Note: the PDK is modified. The flow below ran on IHP SG13G2 with a modified .lib file, in which the cells' delays, pin capacitances and power were randomly rescaled. The results are therefore not those of the original IHP SG13G2. The other PDK files (.lef, .gds, wire RC) are unchanged.

===== src/rtl/tlk2711_sat_counter.sv =====
// Saturating up-counter with synchronous clear that beats increment.
module tlk2711_sat_counter #(
  parameter int W = 32
) (
  input  logic         clk,
  input  logic         rst,
  input  logic         clr,
  input  logic         inc,
  output logic [W-1:0] o_cnt
);

  logic [W-1:0] cnt_d, cnt_q;

  // Next count: clear first, otherwise increment until all-ones.
  always_comb begin
    cnt_d = cnt_q;
    if (clr)
      cnt_d = '0;
    else if (inc && (cnt_q != '1))
      cnt_d = cnt_q + 1'b1;
  end

  // Count register.
  always_ff @(posedge clk) begin
    if (rst) cnt_q <= '0;
    else     cnt_q <= cnt_d;
  end

  assign o_cnt = cnt_q;

endmodule


===== config.mk =====
export PLATFORM = ihp-sg13g2
export DESIGN_NAME = tlk2711_sat_counter
export DESIGN_NICKNAME = d
export VERILOG_FILES = /design/src/rtl/tlk2711_sat_counter.sv
export SDC_FILE = /design/constraint.sdc
export NUM_CORES = 1
export LEC_CHECK = 0
export BUFFER_PORTS_ARGS = -buffer_cell sg13g2_buf_2
export CELL_PAD_IN_SITES_DETAIL_PLACEMENT = 0
export CELL_PAD_IN_SITES_GLOBAL_PLACEMENT = 1
export CORE_MARGIN = 25
export CORE_UTILIZATION = 40
export DETAILED_ROUTE_END_ITERATION = 10
export LIB_FILES = /design/modified/sg13g2_stdcell_typ_1p20V_25C.lib
export MAX_ROUTING_LAYER = Metal4
export PLACE_DENSITY = 0.84
export SLEW_MARGIN = 20
export SYNTH_ARGS = -nofsm -noshare
export SYNTH_HDL_FRONTEND = slang
export SYNTH_SLANG_ARGS = --single-unit

===== constraint.sdc =====
create_clock -name clk -period 1.35 [get_ports clk]
set_input_delay 0.2025 -clock clk [delete_from_list [all_inputs] [get_ports clk]]
set_output_delay 0.2025 -clock clk [all_outputs]
set_load 0.05 [all_outputs]

===== ihp-sg13g2_excerpts/config.mk =====
# From ihp-sg13g2/config.mk (excerpt)
# The design's config.mk overrides what is set with ?=.
export DONT_USE_CELLS += \
sg13g2_lgcp_1 \
sg13g2_sighold \
sg13g2_slgcp_1 \
sg13g2_dfrbp_2
export IO_PLACER_V ?= Metal2
export IO_PLACER_H ?= Metal3
export CORE_MARGIN ?= 17.5
export PLACE_DENSITY ?= 0.65
export MIN_ROUTING_LAYER    ?= Metal2
export MAX_ROUTING_LAYER    ?= Metal5

===== ihp-sg13g2_excerpts/tech.lef =====
# From ihp-sg13g2/lef/sg13g2_tech.lef (excerpt)
LAYER Metal1
  TYPE ROUTING ;
  DIRECTION HORIZONTAL ;
  PITCH 0.42 ;
  WIDTH 0.16 ;
END Metal1
LAYER Metal2
  TYPE ROUTING ;
  DIRECTION VERTICAL ;
  PITCH 0.48 ;
  WIDTH 0.20 ;
END Metal2
LAYER Metal3
  TYPE ROUTING ;
  DIRECTION HORIZONTAL ;
  PITCH 0.42 ;
  WIDTH 0.20 ;
END Metal3
LAYER Metal4
  TYPE ROUTING ;
  DIRECTION VERTICAL ;
  PITCH 0.48 ;
  WIDTH 0.20 ;
END Metal4
LAYER Metal5
  TYPE ROUTING ;
  DIRECTION HORIZONTAL ;
  PITCH 0.42 ;
  WIDTH 0.20 ;
END Metal5
# From ihp-sg13g2/lef/sg13g2_stdcell.lef (excerpt)
SITE CoreSite
  CLASS CORE ;
  SIZE 0.48 BY 3.78 ;
END CoreSite

===== ihp-sg13g2_excerpts/setRC.tcl =====
# From ihp-sg13g2/setRC.tcl (excerpt)
# Resistance in kohm and capacitance in pF, per um of wire. Final timing uses extracted values instead.
set_layer_rc -layer Metal2 -resistance 2.53519E-03 -capacitance 1.69121E-04
set_layer_rc -layer Metal3 -resistance 1.54329E-03 -capacitance 1.82832E-04
set_layer_rc -layer Metal4 -resistance 6.31424E-04 -capacitance 1.66454E-04
set_layer_rc -layer Metal5 -resistance 6.84051E-04 -capacitance 8.57431E-05
set_wire_rc -signal -resistance 2.07259E-03 -capacitance 1.73072E-04
set_wire_rc -clock -resistance 2.48603E-03 -capacitance 1.44812E-04

===== ihp-sg13g2_excerpts/modified/cells.lib =====
/* modified .lib (not the original values) */
/* An excerpt, not the whole library; the values are the modified ones that the flow read. Cells:
   for some kinds of gate, the type with the most instances after synthesis (run 1). Some cells of
   the worst setup path after layout (run 1) are included. Some of that path's arcs have their delay
   table, with only the index points near the path's slews and loads. The other tables are samples,
   cut to their first index points. Other cells, attributes and tables are omitted. */
/* /design/modified/sg13g2_stdcell_typ_1p20V_25C.lib (modified) */
library (sg13g2_stdcell_typ_1p20V_25C) {
  delay_model : table_lookup;
  capacitive_load_unit (1,pf);
  leakage_power_unit : "1pW";
  time_unit : "1ns";
  voltage_unit : "1V";
  input_threshold_pct_fall : 50;
  input_threshold_pct_rise : 50;
  nom_voltage : 1.2;
  output_threshold_pct_fall : 50;
  output_threshold_pct_rise : 50;
  slew_lower_threshold_pct_fall : 20;
  slew_lower_threshold_pct_rise : 20;
  slew_upper_threshold_pct_fall : 80;
  slew_upper_threshold_pct_rise : 80;
  power_lut_template (POWER_7x7ds1) {
    variable_1 : input_transition_time;
    variable_2 : total_output_net_capacitance;
  }
  lu_table_template (TIMING_DELAY_7x7ds1) {
    variable_1 : input_net_transition;
    variable_2 : total_output_net_capacitance;
  }
  power_lut_template (passive_POWER_7x1ds1) {
    variable_1 : input_transition_time;
  }
  cell (sg13g2_a21oi_1) {
    area : 9.072;
    cell_leakage_power : 53.8042;
    pin (Y) {
      direction : "output";
      function : "!((A1*A2)+B1)";
      timing () {
        related_pin : "A2";
        timing_sense : negative_unate;
        timing_type : combinational;
        cell_rise (TIMING_DELAY_7x7ds1) {
          index_1 ("0.0186, 0.0966");
          index_2 ("0.001, 0.0234");
          values ( \
            "0.0467037, 0.158483", \
            "0.0706558, 0.186691" \
          );
        }
      }
      internal_power () {
        related_pin : "B1";
        rise_power (POWER_7x7ds1) {
          index_1 ("0.0186, 0.0966");
          index_2 ("0.001, 0.0234, 0.039");
          values ( \
            "0.00260164, 0.00312072, 0.00307284", \
            "0.00253268, 0.00283201, 0.00288773" \
          );
        }
      }
    }
    pin (A1) {
      direction : "input";
      capacitance : 0.00235086;
    }
    pin (A2) {
      direction : "input";
      capacitance : 0.0023786;
    }
    pin (B1) {
      direction : "input";
      capacitance : 0.00224507;
    }
  }
  cell (sg13g2_and4_1) {
    area : 14.5152;
    cell_leakage_power : 100.26;
    pin (X) {
      direction : "output";
      function : "(A*B*C*D)";
      timing () {
        related_pin : "C";
        timing_sense : positive_unate;
        timing_type : combinational;
        cell_rise (TIMING_DELAY_7x7ds1) {
          index_1 ("0.0186, 0.0966");
          index_2 ("0.001, 0.0234, 0.039");
          values ( \
            "0.203515, 0.328338, 0.396018", \
            "0.245977, 0.371233, 0.439392" \
          );
        }
      }
    }
    pin (A) {
      direction : "input";
      capacitance : 0.00241717;
    }
    pin (B) {
      direction : "input";
      capacitance : 0.00254571;
    }
    pin (C) {
      direction : "input";
      capacitance : 0.00254101;
    }
    pin (D) {
      direction : "input";
      capacitance : 0.00254913;
    }
  }
  cell (sg13g2_and4_2) {
    area : 16.3296;
    pin (X) {
      direction : "output";
      function : "(A*B*C*D)";
      timing () {
        related_pin : "A";
        timing_sense : positive_unate;
        timing_type : combinational;
        cell_rise (TIMING_DELAY_7x7ds1) {
          index_1 ("0.0186, 0.0966");
          index_2 ("0.001, 0.0468, 0.078");
          values ( \
            "0.213405, 0.362665, 0.433515", \
            "0.261339, 0.410926, 0.482231" \
          );
        }
      }
    }
    pin (A) {
      direction : "input";
      capacitance : 0.00242114;
    }
    pin (B) {
      direction : "input";
      capacitance : 0.00254243;
    }
    pin (C) {
      direction : "input";
      capacitance : 0.0025402;
    }
    pin (D) {
      direction : "input";
      capacitance : 0.00254704;
    }
  }
  cell (sg13g2_buf_1) {
    area : 7.2576;
    cell_leakage_power : 57.3648;
    pin (X) {
      direction : "output";
      function : "A";
    }
    pin (A) {
      direction : "input";
      capacitance : 0.00205968;
    }
  }
  cell (sg13g2_buf_8) {
    area : 23.5872;
    pin (X) {
      direction : "output";
      function : "A";
      timing () {
        related_pin : "A";
        timing_sense : positive_unate;
        timing_type : combinational;
        cell_rise (TIMING_DELAY_7x7ds1) {
          index_1 ("0.0186, 0.0966, 0.174");
          index_2 ("0.001, 0.1872");
          values ( \
            "0.064251, 0.148018", \
            "0.10773, 0.192849", \
            "0.136017, 0.223394" \
          );
        }
      }
    }
    pin (A) {
      direction : "input";
      capacitance : 0.00779486;
    }
  }
  cell (sg13g2_dfrbpq_1) {
    area : 48.9888;
    cell_leakage_power : 209.312;
    pin (Q) {
      direction : "output";
      function : "IQ";
    }
    pin (CLK) {
      direction : "input";
      capacitance : 0.00312974;
      internal_power () {
        rise_power (passive_POWER_7x1ds1) {
          index_1 ("0.0186, 0.0966, 0.174");
          values ( \
            "0.0106049, 0.0102341, 0.0102594" \
          );
        }
      }
    }
    pin (D) {
      direction : "input";
      capacitance : 0.00160417;
    }
    pin (RESET_B) {
      direction : "input";
      capacitance : 0.00574793;
    }
    ff (IQ,IQN) {
      clear : "RESET_B'";
      clocked_on : "CLK";
      next_state : "D";
    }
  }
  cell (sg13g2_dfrbpq_2) {
    area : 50.8032;
    pin (Q) {
      direction : "output";
      function : "IQ";
      timing () {
        related_pin : "CLK";
        timing_sense : non_unate;
        timing_type : rising_edge;
        cell_rise (TIMING_DELAY_7x7ds1) {
          index_1 ("0.0186, 0.0966, 0.174");
          index_2 ("0.001, 0.0468, 0.078");
          values ( \
            "0.135658, 0.193788, 0.229071", \
            "0.166073, 0.224196, 0.259452", \
            "0.186879, 0.244989, 0.280212" \
          );
        }
      }
    }
    pin (CLK) {
      direction : "input";
      capacitance : 0.00314034;
    }
    pin (D) {
      direction : "input";
      capacitance : 0.00160831;
    }
    pin (RESET_B) {
      direction : "input";
      capacitance : 0.00579771;
    }
    ff (IQ,IQN) {
      clear : "RESET_B'";
      clocked_on : "CLK";
      next_state : "D";
    }
  }
  cell (sg13g2_inv_1) {
    area : 5.4432;
    cell_leakage_power : 46.6224;
    pin (Y) {
      direction : "output";
      function : "!(A)";
      timing () {
        related_pin : "A";
        timing_sense : negative_unate;
        timing_type : combinational;
        cell_rise (TIMING_DELAY_7x7ds1) {
          index_1 ("0.0186, 0.0966, 0.174");
          index_2 ("0.001, 0.0234");
          values ( \
            "0.0308471, 0.127345", \
            "0.0597501, 0.191068", \
            "0.074189, 0.241545" \
          );
        }
      }
    }
    pin (A) {
      direction : "input";
      capacitance : 0.00220794;
    }
  }
  cell (sg13g2_nand3_1) {
    area : 9.072;
    cell_leakage_power : 58.4138;
    pin (Y) {
      direction : "output";
      function : "!(A*B*C)";
      timing () {
        related_pin : "A";
        timing_sense : negative_unate;
        timing_type : combinational;
        cell_rise (TIMING_DELAY_7x7ds1) {
          index_1 ("0.0186, 0.0966, 0.174");
          index_2 ("0.001, 0.0234");
          values ( \
            "0.0304861, 0.106371", \
            "0.0586601, 0.157518", \
            "0.0726406, 0.198162" \
          );
        }
      }
    }
    pin (A) {
      direction : "input";
      capacitance : 0.00262059;
    }
    pin (B) {
      direction : "input";
      capacitance : 0.00273864;
    }
    pin (C) {
      direction : "input";
      capacitance : 0.00271104;
    }
  }
  cell (sg13g2_nor2_1) {
    area : 7.2576;
    cell_leakage_power : 31.5109;
    pin (Y) {
      direction : "output";
      function : "!(A+B)";
      timing () {
        related_pin : "A";
        timing_sense : negative_unate;
        timing_type : combinational;
        cell_rise (TIMING_DELAY_7x7ds1) {
          index_1 ("0.0186, 0.0966, 0.174");
          index_2 ("0.001, 0.0234, 0.039");
          values ( \
            "0.0369142, 0.152167, 0.231172", \
            "0.0577373, 0.179555, 0.258826", \
            "0.0690518, 0.203452, 0.283735" \
          );
        }
      }
    }
    pin (A) {
      direction : "input";
      capacitance : 0.00228051;
    }
    pin (B) {
      direction : "input";
      capacitance : 0.00218929;
    }
  }
  cell (sg13g2_o21ai_1) {
    area : 9.072;
    cell_leakage_power : 72.1848;
    pin (Y) {
      direction : "output";
      function : "!((A1+A2)*B1)";
      timing () {
        related_pin : "A2";
        timing_sense : negative_unate;
        timing_type : combinational;
        cell_fall (TIMING_DELAY_7x7ds1) {
          index_1 ("0.0186, 0.0966");
          index_2 ("0.001, 0.0234");
          values ( \
            "0.0471869, 0.160408", \
            "0.0750787, 0.202489" \
          );
        }
      }
      internal_power () {
        related_pin : "B1";
        rise_power (POWER_7x7ds1) {
          index_1 ("0.0186, 0.0966, 0.174");
          index_2 ("0.001, 0.0234, 0.039");
          values ( \
            "0.00138091, 0.00179967, 0.00179346", \
            "0.00125586, 0.00160722, 0.00163899", \
            "0.00137676, 0.00148926, 0.00160045" \
          );
        }
      }
    }
    pin (A1) {
      direction : "input";
      capacitance : 0.00370871;
    }
    pin (A2) {
      direction : "input";
      capacitance : 0.00367466;
    }
    pin (B1) {
      direction : "input";
      capacitance : 0.00353059;
    }
  }
  cell (sg13g2_or3_1) {
    area : 12.7008;
    cell_leakage_power : 90.223;
    pin (X) {
      direction : "output";
      function : "(A+B+C)";
      timing () {
        related_pin : "A";
        timing_sense : positive_unate;
        timing_type : combinational;
        cell_rise (TIMING_DELAY_7x7ds1) {
          index_1 ("0.0186, 0.0966");
          index_2 ("0.001, 0.0234");
          values ( \
            "0.0806955, 0.165246", \
            "0.131802, 0.216846" \
          );
        }
      }
    }
    pin (A) {
      direction : "input";
      capacitance : 0.00233481;
    }
    pin (B) {
      direction : "input";
      capacitance : 0.00227487;
    }
    pin (C) {
      direction : "input";
      capacitance : 0.00216277;
    }
  }
  cell (sg13g2_tiehi) {
    area : 7.2576;
    cell_leakage_power : 27.2911;
    pin (L_HI) {
      direction : "output";
      function : "1";
    }
  }
  cell (sg13g2_xor2_1) {
    area : 14.5152;
    cell_leakage_power : 66.5341;
    pin (X) {
      direction : "output";
      function : "(A^B)";
      timing () {
        related_pin : "A";
        timing_sense : non_unate;
        timing_type : combinational;
        cell_rise (TIMING_DELAY_7x7ds1) {
          index_1 ("0.0186, 0.0966");
          index_2 ("0.001, 0.0234, 0.039");
          values ( \
            "0.071646, 0.232614, 0.34286", \
            "0.106554, 0.272996, 0.383601" \
          );
        }
      }
    }
    pin (A) {
      direction : "input";
      capacitance : 0.0063198;
    }
    pin (B) {
      direction : "input";
      capacitance : 0.00564917;
    }
  }
}

# results with the modified .lib
# Word-level counts from Yosys, hierarchy flattened
# Index checks and enable logic that the tools add are counted.
dict set report word_totals {
  register_bits 32
  input_bits 4
  out_inout_bits 32
  wordCells 5
}
dict set report op_classes {
  add_sub_neg 1
  n_eq_ne 1
  n_reduce_logical 2
}
# op count
set op_table {}
lappend op_table {{$add 32x1->32 const B} 1}
lappend op_table {{$ne 32x32->1 const B} 1}
lappend op_table {{$reduce_or 2->1} 1}
lappend op_table {{$logic_and 1x1->1} 1}

# Logic depth before layout (Yosys ltp)
# Gate-level depths: netlist (run 1).
dict set report depth {
  word_depth 2
  depth_mapped 6
  ltp_nobuf 5
}

# Least setup slack after synthesis (run 1)
# No wires, ideal clock.
dict set report synth_path {
  path_kind {register to register}
  from {reg cnt_q[28] (netlist: o_cnt[28])}
  to {reg cnt_q[4] (netlist: o_cnt[4])}
  setup_time_ps 100
  t_arrival_ps 1472
  required_ps 1250
  setup_slack_ps -223
  stages_incl_launch_ff 7
  path_buffers 1
  period_less_slack_ps 1573
  path_cell_list {dfrbpq_1 > and4_1 > and4_1 > and4_1 > buf_2 > or3_1 > a21oi_1}
}
dict set report synth_between {
  elab_chain_len 2
}
# element line_no
set synth_lines {}
lappend synth_lines {{from (decl)} 12} ;# logic [W-1:0] cnt_d, cnt_q;
lappend synth_lines {{from (signal assigned)} 26} ;# else cnt_q <= cnt_d;
lappend synth_lines {{$ne 32x32->1} 19} ;# else if (inc && (cnt_q != '1))
lappend synth_lines {{$logic_and 1x1->1} 19}
# Every way passes these cells.
# A chain may end at the register's enable or synchronous reset.

# Worst setup path in the final report (run 1)
dict set report layout_path {
  from {reg cnt_q[26] (netlist: o_cnt[26])}
  to {reg cnt_q[10] (netlist: o_cnt[10])}
}
# The elaborated chain is that of the path after synthesis.

# Use of the excerpt's cells after synthesis (run 1)
# cell_type count area_um2
set synth_cells_by_type {}
lappend synth_cells_by_type {dfrbpq_1 32 1567.6}
lappend synth_cells_by_type {o21ai_1 22 199.6}
lappend synth_cells_by_type {a21oi_1 20 181.4}
lappend synth_cells_by_type {nor2_1 18 130.6}
lappend synth_cells_by_type {nand3_1 16 145.2}
lappend synth_cells_by_type {or3_1 14 177.8}
lappend synth_cells_by_type {and4_1 8 116.1}
lappend synth_cells_by_type {inv_1 8 43.5}
lappend synth_cells_by_type {xor2_1 4 58.1}
lappend synth_cells_by_type {buf_1 4 29.0}
lappend synth_cells_by_type {buf_8 1 23.6}
lappend synth_cells_by_type {tiehi 1 7.3}
lappend synth_cells_by_type {{other types (14)} 58 609.6}
lappend synth_cells_by_type {{all cells} 206 3289.5}

# Worst setup path after layout (run 1), arc by arc
# Extracted parasitics: loads include the wires, and delays are computed at the effective capacitance, not at the whole load.
dict set report layout_path_start {
  path_kind {register to register}
  launch_clock_arrival_ns 0.2598
}
# cell_type arc edge_in_out input_wire_delay_ns input_transition_ns output_load_pF cell_delay_ns
set layout_arcs {}
lappend layout_arcs {dfrbpq_2 {CLK to Q} {rise to rise} 0.0000 0.0501 0.0059 0.1541}
lappend layout_arcs {and4_1 {C to X} {rise to rise} 0.0000 0.0224 0.0095 0.2527}
lappend layout_arcs {and4_2 {A to X} {rise to rise} 0.0001 0.0921 0.0198 0.3199}
lappend layout_arcs {and3_2 {C to X} {rise to rise} 0.0004 0.1094 0.0208 0.2961}
lappend layout_arcs {buf_8 {A to X} {rise to rise} 0.0002 0.1028 0.0296 0.1230}
lappend layout_arcs {o21ai_1 {A2 to Y} {rise to fall} 0.0002 0.0358 0.0066 0.0827}
lappend layout_arcs {a21oi_1 {A2 to Y} {fall to rise} 0.0001 0.0749 0.0028 0.0733}
dict set report layout_path_end {
  t_arrival_ns 1.5627
  required_ns 1.5121
  setup_slack_ns -0.0507
}

# results with the modified .lib
==> results of run 1 <==
[where the power goes]
part           switching, mW  internal, mW  total, mW
clock network          0.249         0.223      0.472
registers           0.000516          1.23       1.23
logic                 0.0301       0.00707     0.0372
[placed cells by master (no fill, tap or decap), types with 10 or more instances in the layout]
| master | n |
|---|---|
| sg13g2_buf_1 | 44 |
| sg13g2_buf_2 | 39 |
| sg13g2_tiehi | 32 |
| sg13g2_o21ai_1 | 22 |
| sg13g2_dfrbpq_2 | 20 |
| sg13g2_a21oi_1 | 18 |
| sg13g2_nor2_1 | 17 |
| sg13g2_nand2_1 | 16 |
| sg13g2_nand3_1 | 16 |
| sg13g2_or3_1 | 14 |
| sg13g2_nand4_1 | 13 |
| sg13g2_dfrbpq_1 | 12 |
| sg13g2_buf_4 | 10 |
[layer usage]
metal   vias to the layer above  track usage
Metal1                      993            -
Metal2                      835       0.1354
Metal3                       37      0.08244
Metal4                        0            0
Metal5                        -            -
[stage by stage]
stage | hold WS [ps] | instance area (um2) | power (mW)
4_1_cts | 216.7 | 4349 | 1.753
5_1_grt | 219.3 | 4451 | 1.806
6_report | 228.5 | 4451 | 1.741
2_1_floorplan | 298.8 | 3547 | 1.271
3_3_place_gp | 253.2 | 4137 | 1.283
3_5_place_dp | 254.1 | 4137 | 1.283
[area by class of cell]
cell class / count / area [um2]
clock buffers: 15 / 174.2
multi-input cells: 159 / 1635
fillers: 446 / 3395
tie cells: 32 / 232.2
inverters: 8 / 43.55
flip-flops and latches: 32 / 1604
repair buffers: 83 / 762.0
[logic make-up after synthesis]
logic type | Yosys count | share of synthesized area
XOR/XNOR | 6 | 0.02648
other | 1 | 0.002206
flip-flops | 32 | 0.4766
AO/OA/AOI/OAI | 43 | 0.1202
AND/OR/NAND/NOR | 110 | 0.3425
buffers and inverters | 14 | 0.03199
[critical path, cell delays in order, from the launching register on]
cell and delay, ps:
sg13g2_dfrbpq_2 150, sg13g2_and4_1 250, sg13g2_and4_2 320, sg13g2_and3_2 300
sg13g2_buf_8 120, sg13g2_o21ai_1 80, sg13g2_a21oi_1 70
[worst min path at each step]
stage	startpoint	cells past startpoint	endpoint	slack (ps)
final	clr	4	o_cnt[3]	230
after global routing	rst	4	o_cnt[3]	220
after CTS	clr	4	o_cnt[3]	220
after detailed placement	o_cnt[2]	2	o_cnt[2]	250
after global placement	o_cnt[18]	2	o_cnt[18]	250
after floorplan	inc	2	o_cnt[6]	300
[cell usage after synthesis, types with 3 or more instances]
cell	number
sg13g2_nor2_1	18
sg13g2_o21ai_1	22
sg13g2_a21oi_1	20
sg13g2_and3_1	6
sg13g2_xor2_1	4
sg13g2_nand4_1	13
sg13g2_nor3_1	8
sg13g2_nand3_1	16
sg13g2_dfrbpq_1	32
sg13g2_nand2_1	16
sg13g2_and4_1	8
sg13g2_buf_1	4
sg13g2_inv_1	8
sg13g2_nor4_2	3
sg13g2_or3_1	14
[what timing repair did]
item,in CTS,in global routing
resized for setup,5,12
pin swaps,9,23
setup endpoints to repair,20,30
endpoints found under the hold margin,0,0
setup buffers,4,6
==> out/summary.log, run 1 <==
qor: detailed_routing.routed_wire_length_per_instance 21.86 um
qor: floorplanning.tapCellCount 0
qor: cts.cts_tree built
qor: worst_setup_path.reg2regPathDepth 6
qor: timing.timing.fmax 714.0 MHz
qor: placed_design.gp_routability_congestion 0.6162
qor: floorplanning.design.core.area 7845 um2
qor: placed_design.place_ws -123.3 ps
qor: logic_synthesis.syn_area_per_cell 15.97 um2
qor: detailed_routing.route.layer.metal2.wl 3835 um
qor: floorplanning.num_rows 23
qor: worst_setup_path.worstSetupStartpointType flip-flop
qor: worst_setup_path.worstSetupEndpointType flip-flop
qor: worst_setup_path.path_class flip-flop to flip-flop
qor: cts.clk_path_buf_depth 2
qor: cts.cts.clk_slew.worst_paths 50 ps
qor: global_routing.grt.total_usage 0.07352
qor: logic_synthesis.synth.yosys.warnings 1
qor: logic_synthesis.ys_seq_elements 32
qor: timing.tns -455.3 ps
qor: power_and_ir_drop.total_leakage_power 111.0 nW
qor: logic_synthesis.synth_area 3290 um2
qor: finish.diodes 0
qor: detailed_routing.topRoutingLayerUsed Metal4
qor: timing.report.final.hold_viol_count 0
qor: logic_synthesis.leading_cell_types_by_total_area_after_synthesis sg13g2_dfrbpq_1 48%, sg13g2_o21ai_1 6.1%, sg13g2_a21oi_1 5.5%
qor: worst_setup_path.crit_required 1510 ps
qor: detailed_routing.postRouteAntennaNets 0
qor: floorplanning.floorplan.die_area 19790 um2
qor: worst_setup_path.worst_case_register_to_register_setup_slack -50 ps
qor: worst_setup_path.ff_to_ff_end o_cnt[10]
qor: floorplanning.floorplan.initialDensity 0.4193
qor: worst_hold_path.timing.hold.worst.class input pin to flip-flop
qor: logic_synthesis.synth_cell_type_count 26
qor: detailed_routing.wl_metal4 185 um
qor: timing.drv_fanout 0
qor: outcome.result_of_the_run finished, violations left
qor: global_routing.grt_pass1_vias 1839
qor: timing.timing.final.setup_violations 14
qor: floorplanning.fp.dieW 140.7 um
qor: timing.max_slew.worst_pin.slew 279.5 ps
qor: timing.clock_skew 6.594 ps
qor: worst_setup_path.r2r-start o_cnt[26]
qor: detailed_routing.post_drt_via_cell_ratio 5.669
qor: detailed_routing.detailroute.wirelength.metal3 3170 um
qor: timing.period_minus_slack 1401 ps
qor: finish.drive_gt1_frac 0.2584
qor: power_and_ir_drop.power_density 391.1 nW/um2
qor: timing.rsz0062_at_grt yes
qor: logic_synthesis.share_of_the_yosys_chip_area_belonging_to_registers 0.4766
qor: global_routing.globalRoute.totalOverflow 0
qor: logic_synthesis.dominantRegCellSynth sg13g2_dfrbpq_1
qor: finish.finish.net_count 329
qor: job.maxCapViolCount 0
qor: outcome.violations negative setup slack
qor: worst_setup_path.timing.critical_path.to o_cnt[10]
qor: floorplanning.fp.dieH 140.7 um
qor: global_routing.grt_start_max_net_pins 9
qor: finish.area_growth 35.30%
qor: detailed_routing.detail_route.wirelength 7191 um
qor: logic_synthesis.synth_cells 206
qor: worst_setup_path.critical_path.startpoint o_cnt[26]
qor: timing.final.setup.worst_slack -50.66 ps
qor: power_and_ir_drop.peakVddDrop 2380 uV
qor: timing.post-route-period-util 1.038
qor: cts.clk_root_buffer_cell sg13g2_buf_4
qor: timing.report.final.slew_viol_count 0
qor: logic_synthesis.synthDominantCellAreaShare 0.4766
qor: finish.final-instance-count-excl-fill 329
qor: cts.cts-htree-levels 3
qor: placed_design.port_buffers 35
qor: global_routing.global_route_wire_length_before_repair 11500 um
qor: placed_design.dp.final_hpwl 5423 um
qor: global_routing.initial_antenna_violation_count 0
qor: logic_synthesis.post-synth-top-area-cell sg13g2_dfrbpq_1
qor: detailed_routing.route.detailed.drc 0
qor: cts.post_cts_hold_buffer_count 0
qor: cts.clk-insertion-delay-late 260 ps
qor: finish.layout.core_utilization 0.5673
qor: detailed_routing.firstDrtPassIters 4
qor: placed_design.dp.cells 304
qor: finish.largest_register_ff_count 32
qor: cts.cts_inserted_buffers 9
qor: worst_setup_path.cp_data_arrival_time 1560 ps
qor: cts.cts.sinks 32
qor: timing.maxSlewHeadroom 0.8885
qor: floorplanning.pin_count 36
qor: detailed_routing.drt_initial_violations 149
qor: worst_setup_path.cp_max_fo 7
qor: detailed_routing.vias 1865
Note: power is estimated with default switching activity, not from simulation.
==> run 2, diff against run 1 <==
==> constraint.sdc (replaced) <==
create_clock -name clk -period 1.35 [get_ports clk]
set_input_delay 0.2025 -clock clk [delete_from_list [all_inputs] [get_ports clk]]
set_output_delay 0.2025 -clock clk [all_outputs]
set_load 0.01 [all_outputs]
# results with the modified .lib
==> run 2 against run 1 <==
Against the previous run: the run still ends with negative setup slack unresolved; via count is 2.5% lower; total power hardly changed; largest cell class unchanged; setup slack better by 49 ps; critical path depth stayed put; critical path type unchanged.
==> out/summary.log, run 2 (synthesis gave the netlist of run 1 again) <==
qor: outcome.result_of_the_run finished, violations left [unchanged]
qor: outcome.violations negative setup slack [unchanged]
qor: cts.cts-htree-levels 3 [unchanged]
qor: power_and_ir_drop.power_density 387.5 nW/um2 [was 391.1 nW/um2]
qor: worst_setup_path.cp_data_arrival_time 1520 ps [was 1560 ps]
qor: timing.maxSlewHeadroom 0.8980 [was 0.8885]
qor: timing.report.final.slew_viol_count 0 [unchanged]
qor: worst_setup_path.cp_slowest_stage_delay 310 ps [was 320 ps]
qor: worst_setup_path.crit_slowest_cell sg13g2_and3_2 [was sg13g2_and4_2]
qor: detailed_routing.route.layer.metal2.wl 3809 um [was 3835 um]
qor: detailed_routing.detail_route.wirelength 7012 um [was 7191 um]
qor: timing.rsz0062_at_grt yes [unchanged]
qor: detailed_routing.route.detailed.drc 0 [unchanged]
qor: timing.report.final.hold_viol_count 0 [unchanged]
qor: power_and_ir_drop.total_leakage_power 106.8 nW [was 111.0 nW]
qor: detailed_routing.firstDrtPassIters 4 [unchanged]
qor: floorplanning.design.core.area 7845 um2 [unchanged]
qor: worst_setup_path.crit_required 1520 ps [was 1510 ps]
qor: finish.finish.net_count 339 [was 329]
qor: global_routing.initial_antenna_violation_count 0 [unchanged]
qor: placed_design.port_buffers 35 [unchanged]
qor: timing.clock_skew 11.07 ps [was 6.594 ps]
qor: cts.clk_root_buffer_cell sg13g2_buf_4 [unchanged]
qor: floorplanning.num_rows 23 [unchanged]
qor: detailed_routing.detailroute.wirelength.metal3 3081 um [was 3170 um]
qor: power_and_ir_drop.report.power.total 1.739 mW [was 1.741 mW]
qor: finish.largest_register_ff_count 32 [unchanged]
qor: detailed_routing.wl_metal4 121 um [was 185 um]
qor: finish.drive_gt1_frac 0.2242 [was 0.2584]
qor: worst_setup_path.path_class flip-flop to flip-flop [unchanged]
qor: timing.post-route-period-util 1.002 [was 1.038]
qor: timing.final.setup.worst_slack -2.051 ps [was -50.66 ps]
qor: job.maxCapViolCount 0 [unchanged]
qor: detailed_routing.postRouteAntennaNets 0 [unchanged]
qor: global_routing.global_route_wire_length_before_repair 11150 um [was 11500 um]
qor: timing.period_minus_slack 1352 ps [was 1401 ps]
qor: cts.clk_path_buf_depth 2 [unchanged]
qor: finish.diodes 0 [unchanged]
qor: worst_setup_path.cp_max_fo 7 [unchanged]
qor: cts.cts_tree built [unchanged]
qor: floorplanning.fp.dieH 140.7 um [unchanged]
qor: detailed_routing.drt_initial_violations 100 [was 149]
qor: worst_setup_path.crit_path_cell_trace and4_1 -> and4_1 -> and3_2 -> buf_8 -> or4_1 -> o21ai_1 [was and4_1 -> and4_2 -> and3_2 -> buf_8 -> o21ai_1 -> a21oi_1]
qor: detailed_routing.routed_wire_length_per_instance 20.68 um [was 21.86 um]
qor: finish.area_growth 36.46% [was 35.30%]
qor: floorplanning.pin_count 36 [unchanged]
qor: worst_setup_path.path_buf_inv 1 [unchanged]
qor: floorplanning.fp.dieW 140.7 um [unchanged]
qor: cts.cts_inserted_buffers 9 [unchanged]
qor: power_and_ir_drop.peakVddDrop 3590 uV [was 2380 uV]
qor: finish.layout_commonest_cell sg13g2_buf_1 [unchanged]
qor: timing.timing.final.setup_violations 2 [was 14]
qor: cts.clk-insertion-delay-late 270 ps [was 260 ps]
qor: global_routing.grt_start_max_net_pins 9 [unchanged]
qor: worst_setup_path.worstSetupEndpointType flip-flop [unchanged]
qor: worst_hold_path.timing.hold.worst.class input pin to flip-flop [unchanged]
qor: worst_setup_path.worst_path_most_repeated_cell sg13g2_and4_1
qor: timing.drv_fanout 0 [unchanged]
qor: cts.post_cts_hold_buffer_count 0 [unchanged]
qor: worst_setup_path.worstSetupStartpointType flip-flop [unchanged]
qor: floorplanning.floorplan.die_area 19790 um2 [unchanged]
qor: finish.layout.core_utilization 0.5722 [was 0.5673]
qor: global_routing.grt_pass1_vias 1817 [was 1839]
qor: timing.timing.fmax 739.6 MHz [was 714.0 MHz]
qor: floorplanning.floorplan.initialDensity 0.4193 [unchanged]
qor: detailed_routing.vias 1819 [was 1865]
qor: placed_design.gp_routability_congestion 0.6116 [was 0.6162]
qor: global_routing.globalRoute.totalOverflow 0 [unchanged]
qor: finish.commonest_cells_after_routing_fill_and_taps_aside 54 x sg13g2_buf_1, 40 x sg13g2_buf_2, 32 x sg13g2_tiehi [was 44 x sg13g2_buf_1, 39 x sg13g2_buf_2, 32 x sg13g2_tiehi]
qor: placed_design.dp.final_hpwl 5581 um [was 5423 um]
qor: cts.cts.clk_slew.worst_paths 50 ps [about the same]
qor: detailed_routing.post_drt_via_cell_ratio 5.366 [was 5.669]
qor: timing.max_slew.worst_pin.slew 255.8 ps [was 279.5 ps]
qor: floorplanning.tapCellCount 0 [unchanged]
qor: finish.final.fill_count 470 [was 446]
qor: worst_setup_path.cp_top_family simple AND/OR/NAND/NOR gates [unchanged]
qor: global_routing.grt.total_usage 0.07039 [was 0.07352]
qor: cts.cts.sinks 32 [unchanged]
[run 2: final timing paths]
path	to	cells after the start	slack (ps)	from
setup / recovery	o_cnt[8]	6	-2	o_cnt[28]
hold / removal	o_cnt[30]	4	220	clr
setup reg to reg	o_cnt[8]	6	-2	o_cnt[28]
hold reg to reg	o_cnt[18]	2	280	o_cnt[18]
[run 2: worst register-to-register path, stage delays in order, from the launching register on]
cell,delay (ps)
sg13g2_dfrbpq_2,160
sg13g2_and4_1,250
sg13g2_and4_1,260
sg13g2_and3_2,320
sg13g2_buf_8,130
sg13g2_or4_1,100
sg13g2_o21ai_1,50
[run 2: metal layers]
| metal | part of all wire | vias to the layer above | track usage |
|---|---|---|---|
| Metal1 | - | 1014 | - |
| Metal2 | 0.54 | 781 | 0.1297 |
| Metal3 | 0.44 | 24 | 0.07884 |
| Metal4 | 0.017 | 0 | 0 |
| Metal5 | 0 | - | - |
[run 2: final cells by class]
cell class | count | area [um2] | area share
multi-input cells | 159 | 1631 | 0.3634
repair buffers | 93 | 820.1 | 0.1827
clock buffers | 15 | 174.2 | 0.03880
flip-flops and latches | 32 | 1588 | 0.3537
inverters | 8 | 43.55 | 0.009701
tie cells | 32 | 232.2 | 0.05174
[run 2: through the flow]
stage	hold slack [ps]	setup WS (ps)	instance area (um2)	setup TNS [ps]	instances
3_3_place_gp	257.7	-30.81	4202	-167.3	320
6_report	224.1	-2.051	4489	-3.376	339
2_1_floorplan	241.2	-8.898	3525	-18.86	237
3_5_place_dp	260.5	-40.89	4202	-348.8	320
5_1_grt	240.8	-118.5	4489	-1846	339
4_1_cts	230.1	-37.14	4411	-257.6	335
[run 2: power by group]
part | internal, mW | switching, mW
clock network | 0.223 | 0.253
registers | 1.23 | 0.000401
logic | 0.00678 | 0.0275
[run 2: timing repair]
item | 4_1_cts | 5_1_grt
pin swaps | 12 | 14
resized for setup | 6 | 16
setup buffers | 0 | 4
gates cloned | 0 | 0
endpoints found under the setup margin | 14 | 32
==> run 3, diff against run 2 <==
--- a/config.mk
+++ b/config.mk
@@ -9,11 +9,11 @@
 export CELL_PAD_IN_SITES_DETAIL_PLACEMENT = 0
 export CELL_PAD_IN_SITES_GLOBAL_PLACEMENT = 1
 export CORE_MARGIN = 25
-export CORE_UTILIZATION = 40
+export CORE_UTILIZATION = 44
 export DETAILED_ROUTE_END_ITERATION = 10
 export LIB_FILES = /design/modified/sg13g2_stdcell_typ_1p20V_25C.lib
 export MAX_ROUTING_LAYER = Metal4
-export PLACE_DENSITY = 0.84
+export PLACE_DENSITY = 0.87
 export SLEW_MARGIN = 20
 export SYNTH_ARGS = -nofsm -noshare
 export SYNTH_HDL_FRONTEND = slang
==> constraint.sdc (replaced) <==
create_clock -name clk -period 1.4 [get_ports clk]
set_input_delay 0.21 -clock clk [delete_from_list [all_inputs] [get_ports clk]]
set_output_delay 0.21 -clock clk [all_outputs]
set_load 0.01 [all_outputs]
# results with the modified .lib
==> run 3 against run 2 <==
Against the previous run: the flow still finishes with violations (negative setup slack); first-iteration DRC count grew 47%; routed wire length grew 2.0%; setup slack lost 36 ps; register-to-register slack lost 40 ps; hold slack lost 6.1 ps; non-clock buffer count grew 7; utilization grew 5.6 points; via count grew 5.2%; fmax shrank 6.0%.
==> out/summary.log, run 3 (synthesis gave the netlist of run 1 again) <==
qor: timing.maxSlewHeadroom 0.9044 [was 0.8980]
qor: cts.cts_inserted_buffers 9 [unchanged]
qor: timing.timing.fmax 695.2 MHz [was 739.6 MHz]
qor: floorplanning.floorplan.die_area 18620 um2 [was 19790 um2]
qor: placed_design.place_area 4177 um2 [was 4202 um2]
qor: global_routing.grt_pass1_vias 1862 [was 1817]
qor: timing.final.setup.worst_slack -38.53 ps [was -2.051 ps]
qor: worst_setup_path.cp_data_arrival_time 1610 ps [was 1520 ps]
qor: timing.timing.final.setup_violations 11 [was 2]
qor: finish.final_cell_area 4487 um2 [was 4489 um2]
qor: worst_setup_path.critical_path.startpoint o_cnt[29] [was o_cnt[28]]
qor: cts.cts.clk_slew.worst_paths 50 ps [about the same]
qor: finish.largest_register_ff_count 32 [unchanged]
qor: global_routing.global_route_wire_length_before_repair 11140 um [was 11150 um]
qor: worst_setup_path.path_class flip-flop to flip-flop [unchanged]
qor: global_routing.grt.total_usage 0.07660 [was 0.07039]
qor: global_routing.globalRoute.totalOverflow 0 [unchanged]
qor: job.maxCapViolCount 0 [unchanged]
qor: worst_setup_path.cp_max_fo 7 [unchanged]
qor: outcome.violations negative setup slack [unchanged]
qor: worst_setup_path.cp_slowest_stage_delay 390 ps [was 310 ps]
qor: cts.clk_root_buffer_cell sg13g2_buf_4 [unchanged]
qor: cts.clk-insertion-delay-late 270 ps [about the same]
qor: timing.rsz0062_at_grt yes [unchanged]
qor: cts.cts.sinks 32 [unchanged]
qor: detailed_routing.firstDrtPassIters 4 [unchanged]
qor: cts.post_cts_hold_buffer_count 0 [unchanged]
qor: worst_hold_path.min-delay-start clr [unchanged]
qor: detailed_routing.post_drt_via_cell_ratio 5.629 [was 5.366]
qor: timing.tns -229.3 ps [was -3.376 ps]
qor: global_routing.initial_antenna_violation_count 0 [unchanged]
qor: detailed_routing.drt_initial_violations 147 [was 100]
qor: timing.report.final.slew_viol_count 0 [unchanged]
qor: timing.clock_skew 7.064 ps [was 11.07 ps]
qor: detailed_routing.wl_metal4 307 um [was 121 um]
qor: finish.final-instance-count-excl-fill 340 [was 339]
qor: detailed_routing.postRouteAntennaNets 0 [unchanged]
qor: finish.layout.core_utilization 0.6280 [was 0.5722]
qor: timing.post-route-period-util 1.028 [was 1.002]
qor: finish.area_growth 36.40% [was 36.46%]
qor: finish.finish.net_count 346 [was 339]
qor: worst_setup_path.worstSetupStartpointType flip-flop [unchanged]
qor: cts.clk_path_buf_depth 2 [unchanged]
qor: finish.diodes 0 [unchanged]
qor: detailed_routing.route.layer.metal2.wl 3818 um [was 3809 um]
qor: placed_design.dp.cells 318 [was 320]
qor: floorplanning.design.core.area 7145 um2 [was 7845 um2]
qor: cts.cts-htree-levels 3 [unchanged]
qor: timing.max_slew.worst_pin.slew 239.8 ps [was 255.8 ps]
qor: cts.cts_tree built [unchanged]
qor: detailed_routing.detailroute.wirelength.metal3 3024 um [was 3081 um]
qor: floorplanning.pin_count 36 [unchanged]
qor: floorplanning.fp.dieW 136.5 um [was 140.7 um]
qor: worst_setup_path.crit_slowest_cell sg13g2_and4_2 [was sg13g2_and3_2]
qor: placed_design.gp_routability_congestion 0.5700 [was 0.6116]
qor: finish.drive_gt1_frac 0.2147 [was 0.2242]
qor: detailed_routing.route.detailed.drc 0 [unchanged]
qor: timing.period_minus_slack 1439 ps [was 1352 ps]
qor: worst_setup_path.r2r-start o_cnt[29] [was o_cnt[28]]
qor: floorplanning.fp.dieH 136.5 um [was 140.7 um]
qor: power_and_ir_drop.peakVddDrop 3369 uV [was 3590 uV]
qor: floorplanning.floorplan.initialDensity 0.4604 [was 0.4193]
qor: timing.report.final.hold_viol_count 0 [unchanged]
qor: worst_setup_path.worst_path_most_repeated_cell sg13g2_and4_2 [was sg13g2_and4_1]
qor: timing.drv_fanout 0 [unchanged]
qor: global_routing.grt_start_max_net_pins 9 [unchanged]
qor: outcome.result_of_the_run finished, violations left [unchanged]
qor: floorplanning.tapCellCount 0 [unchanged]
qor: worst_setup_path.worstSetupEndpointType flip-flop [unchanged]
qor: floorplanning.num_rows 22 [was 23]
qor: detailed_routing.routed_wire_length_per_instance 21.03 um [was 20.68 um]
qor: worst_setup_path.crit_required 1570 ps [was 1520 ps]
qor: detailed_routing.vias 1914 [was 1819]
qor: power_and_ir_drop.power_density 361.5 nW/um2 [was 387.5 nW/um2]
qor: finish.layout_commonest_cell sg13g2_buf_1 [unchanged]
qor: worst_hold_path.timing.hold.worst.class input pin to flip-flop [unchanged]
qor: detailed_routing.detail_route.wirelength 7150 um [was 7012 um]
qor: placed_design.port_buffers 35 [unchanged]
qor: power_and_ir_drop.total_leakage_power 86.94 nW [was 106.8 nW]
qor: finish.commonest_cells_after_routing_fill_and_taps_aside 51 x sg13g2_buf_1, 45 x sg13g2_buf_2, 32 x sg13g2_tiehi [was 54 x sg13g2_buf_1, 40 x sg13g2_buf_2, 32 x sg13g2_tiehi]
qor: worst_setup_path.crit_path_cell_trace and4_1 -> and4_2 -> and4_2 -> or3_1 -> a21oi_2 [was and4_1 -> and4_1 -> and3_2 -> buf_8 -> or4_1 -> o21ai_1]
qor: placed_design.dp.final_hpwl 5447 um [was 5581 um]
qor: placed_design.place_ws -55.21 ps [was -40.89 ps]
[run 3: per-stage QoR]
step / hold slack, ps / total power [mW]
CTS: 216.2 / 1.632
detailed placement: 234.7 / 1.232
global placement: 232.9 / 1.232
global route: 208.9 / 1.691
floorplan: 241.2 / 1.221
finish: 218.0 / 1.622
[run 3: power by group]
part	switching (mW)	internal [mW]
logic	0.0260	0.00638
registers	0.000362	1.19
clock network	0.226	0.178
[run 3: timing repair]
action	CTS	global route
pin swaps	6	31
cloned	0	0
resized for setup	4	17
setup endpoints to repair	13	27
setup buffers	4	9
[run 3: cell type report]
| class | count | area [um2] |
|---|---|---|
| multi-input cells | 159 | 1631 |
| flip-flops and latches | 32 | 1577 |
| inverters | 8 | 43.55 |
| fillers | 403 | 2658 |
| clock buffers | 9 | 130.6 |
| repair buffers | 100 | 872.7 |
| tie cells | 32 | 232.2 |
[run 3: path summary, 6_finish.rpt]
path	end	slack, ps	cells past startpoint
min reg2reg	o_cnt[18]	240	2
max reg2reg	o_cnt[4]	-40	5
max	o_cnt[4]	-40	5
min	o_cnt[30]	220	4
[run 3: worst max-delay path, delay by kind of cell, from the launching register on]
family,cells,cell delay [ps]
and+or+nand+nor,4,1130
DFF,1,160
AOI/OAI and AO/OA,1,50
[run 3: per-layer routing]
metal | vias to the layer above | part of all wire | GRT usage
Metal5 | - | 0 | -
Metal4 | 0 | 0.043 | 0
Metal3 | 57 | 0.42 | 0.08797
Metal2 | 834 | 0.53 | 0.1385
Metal1 | 1023 | - | -
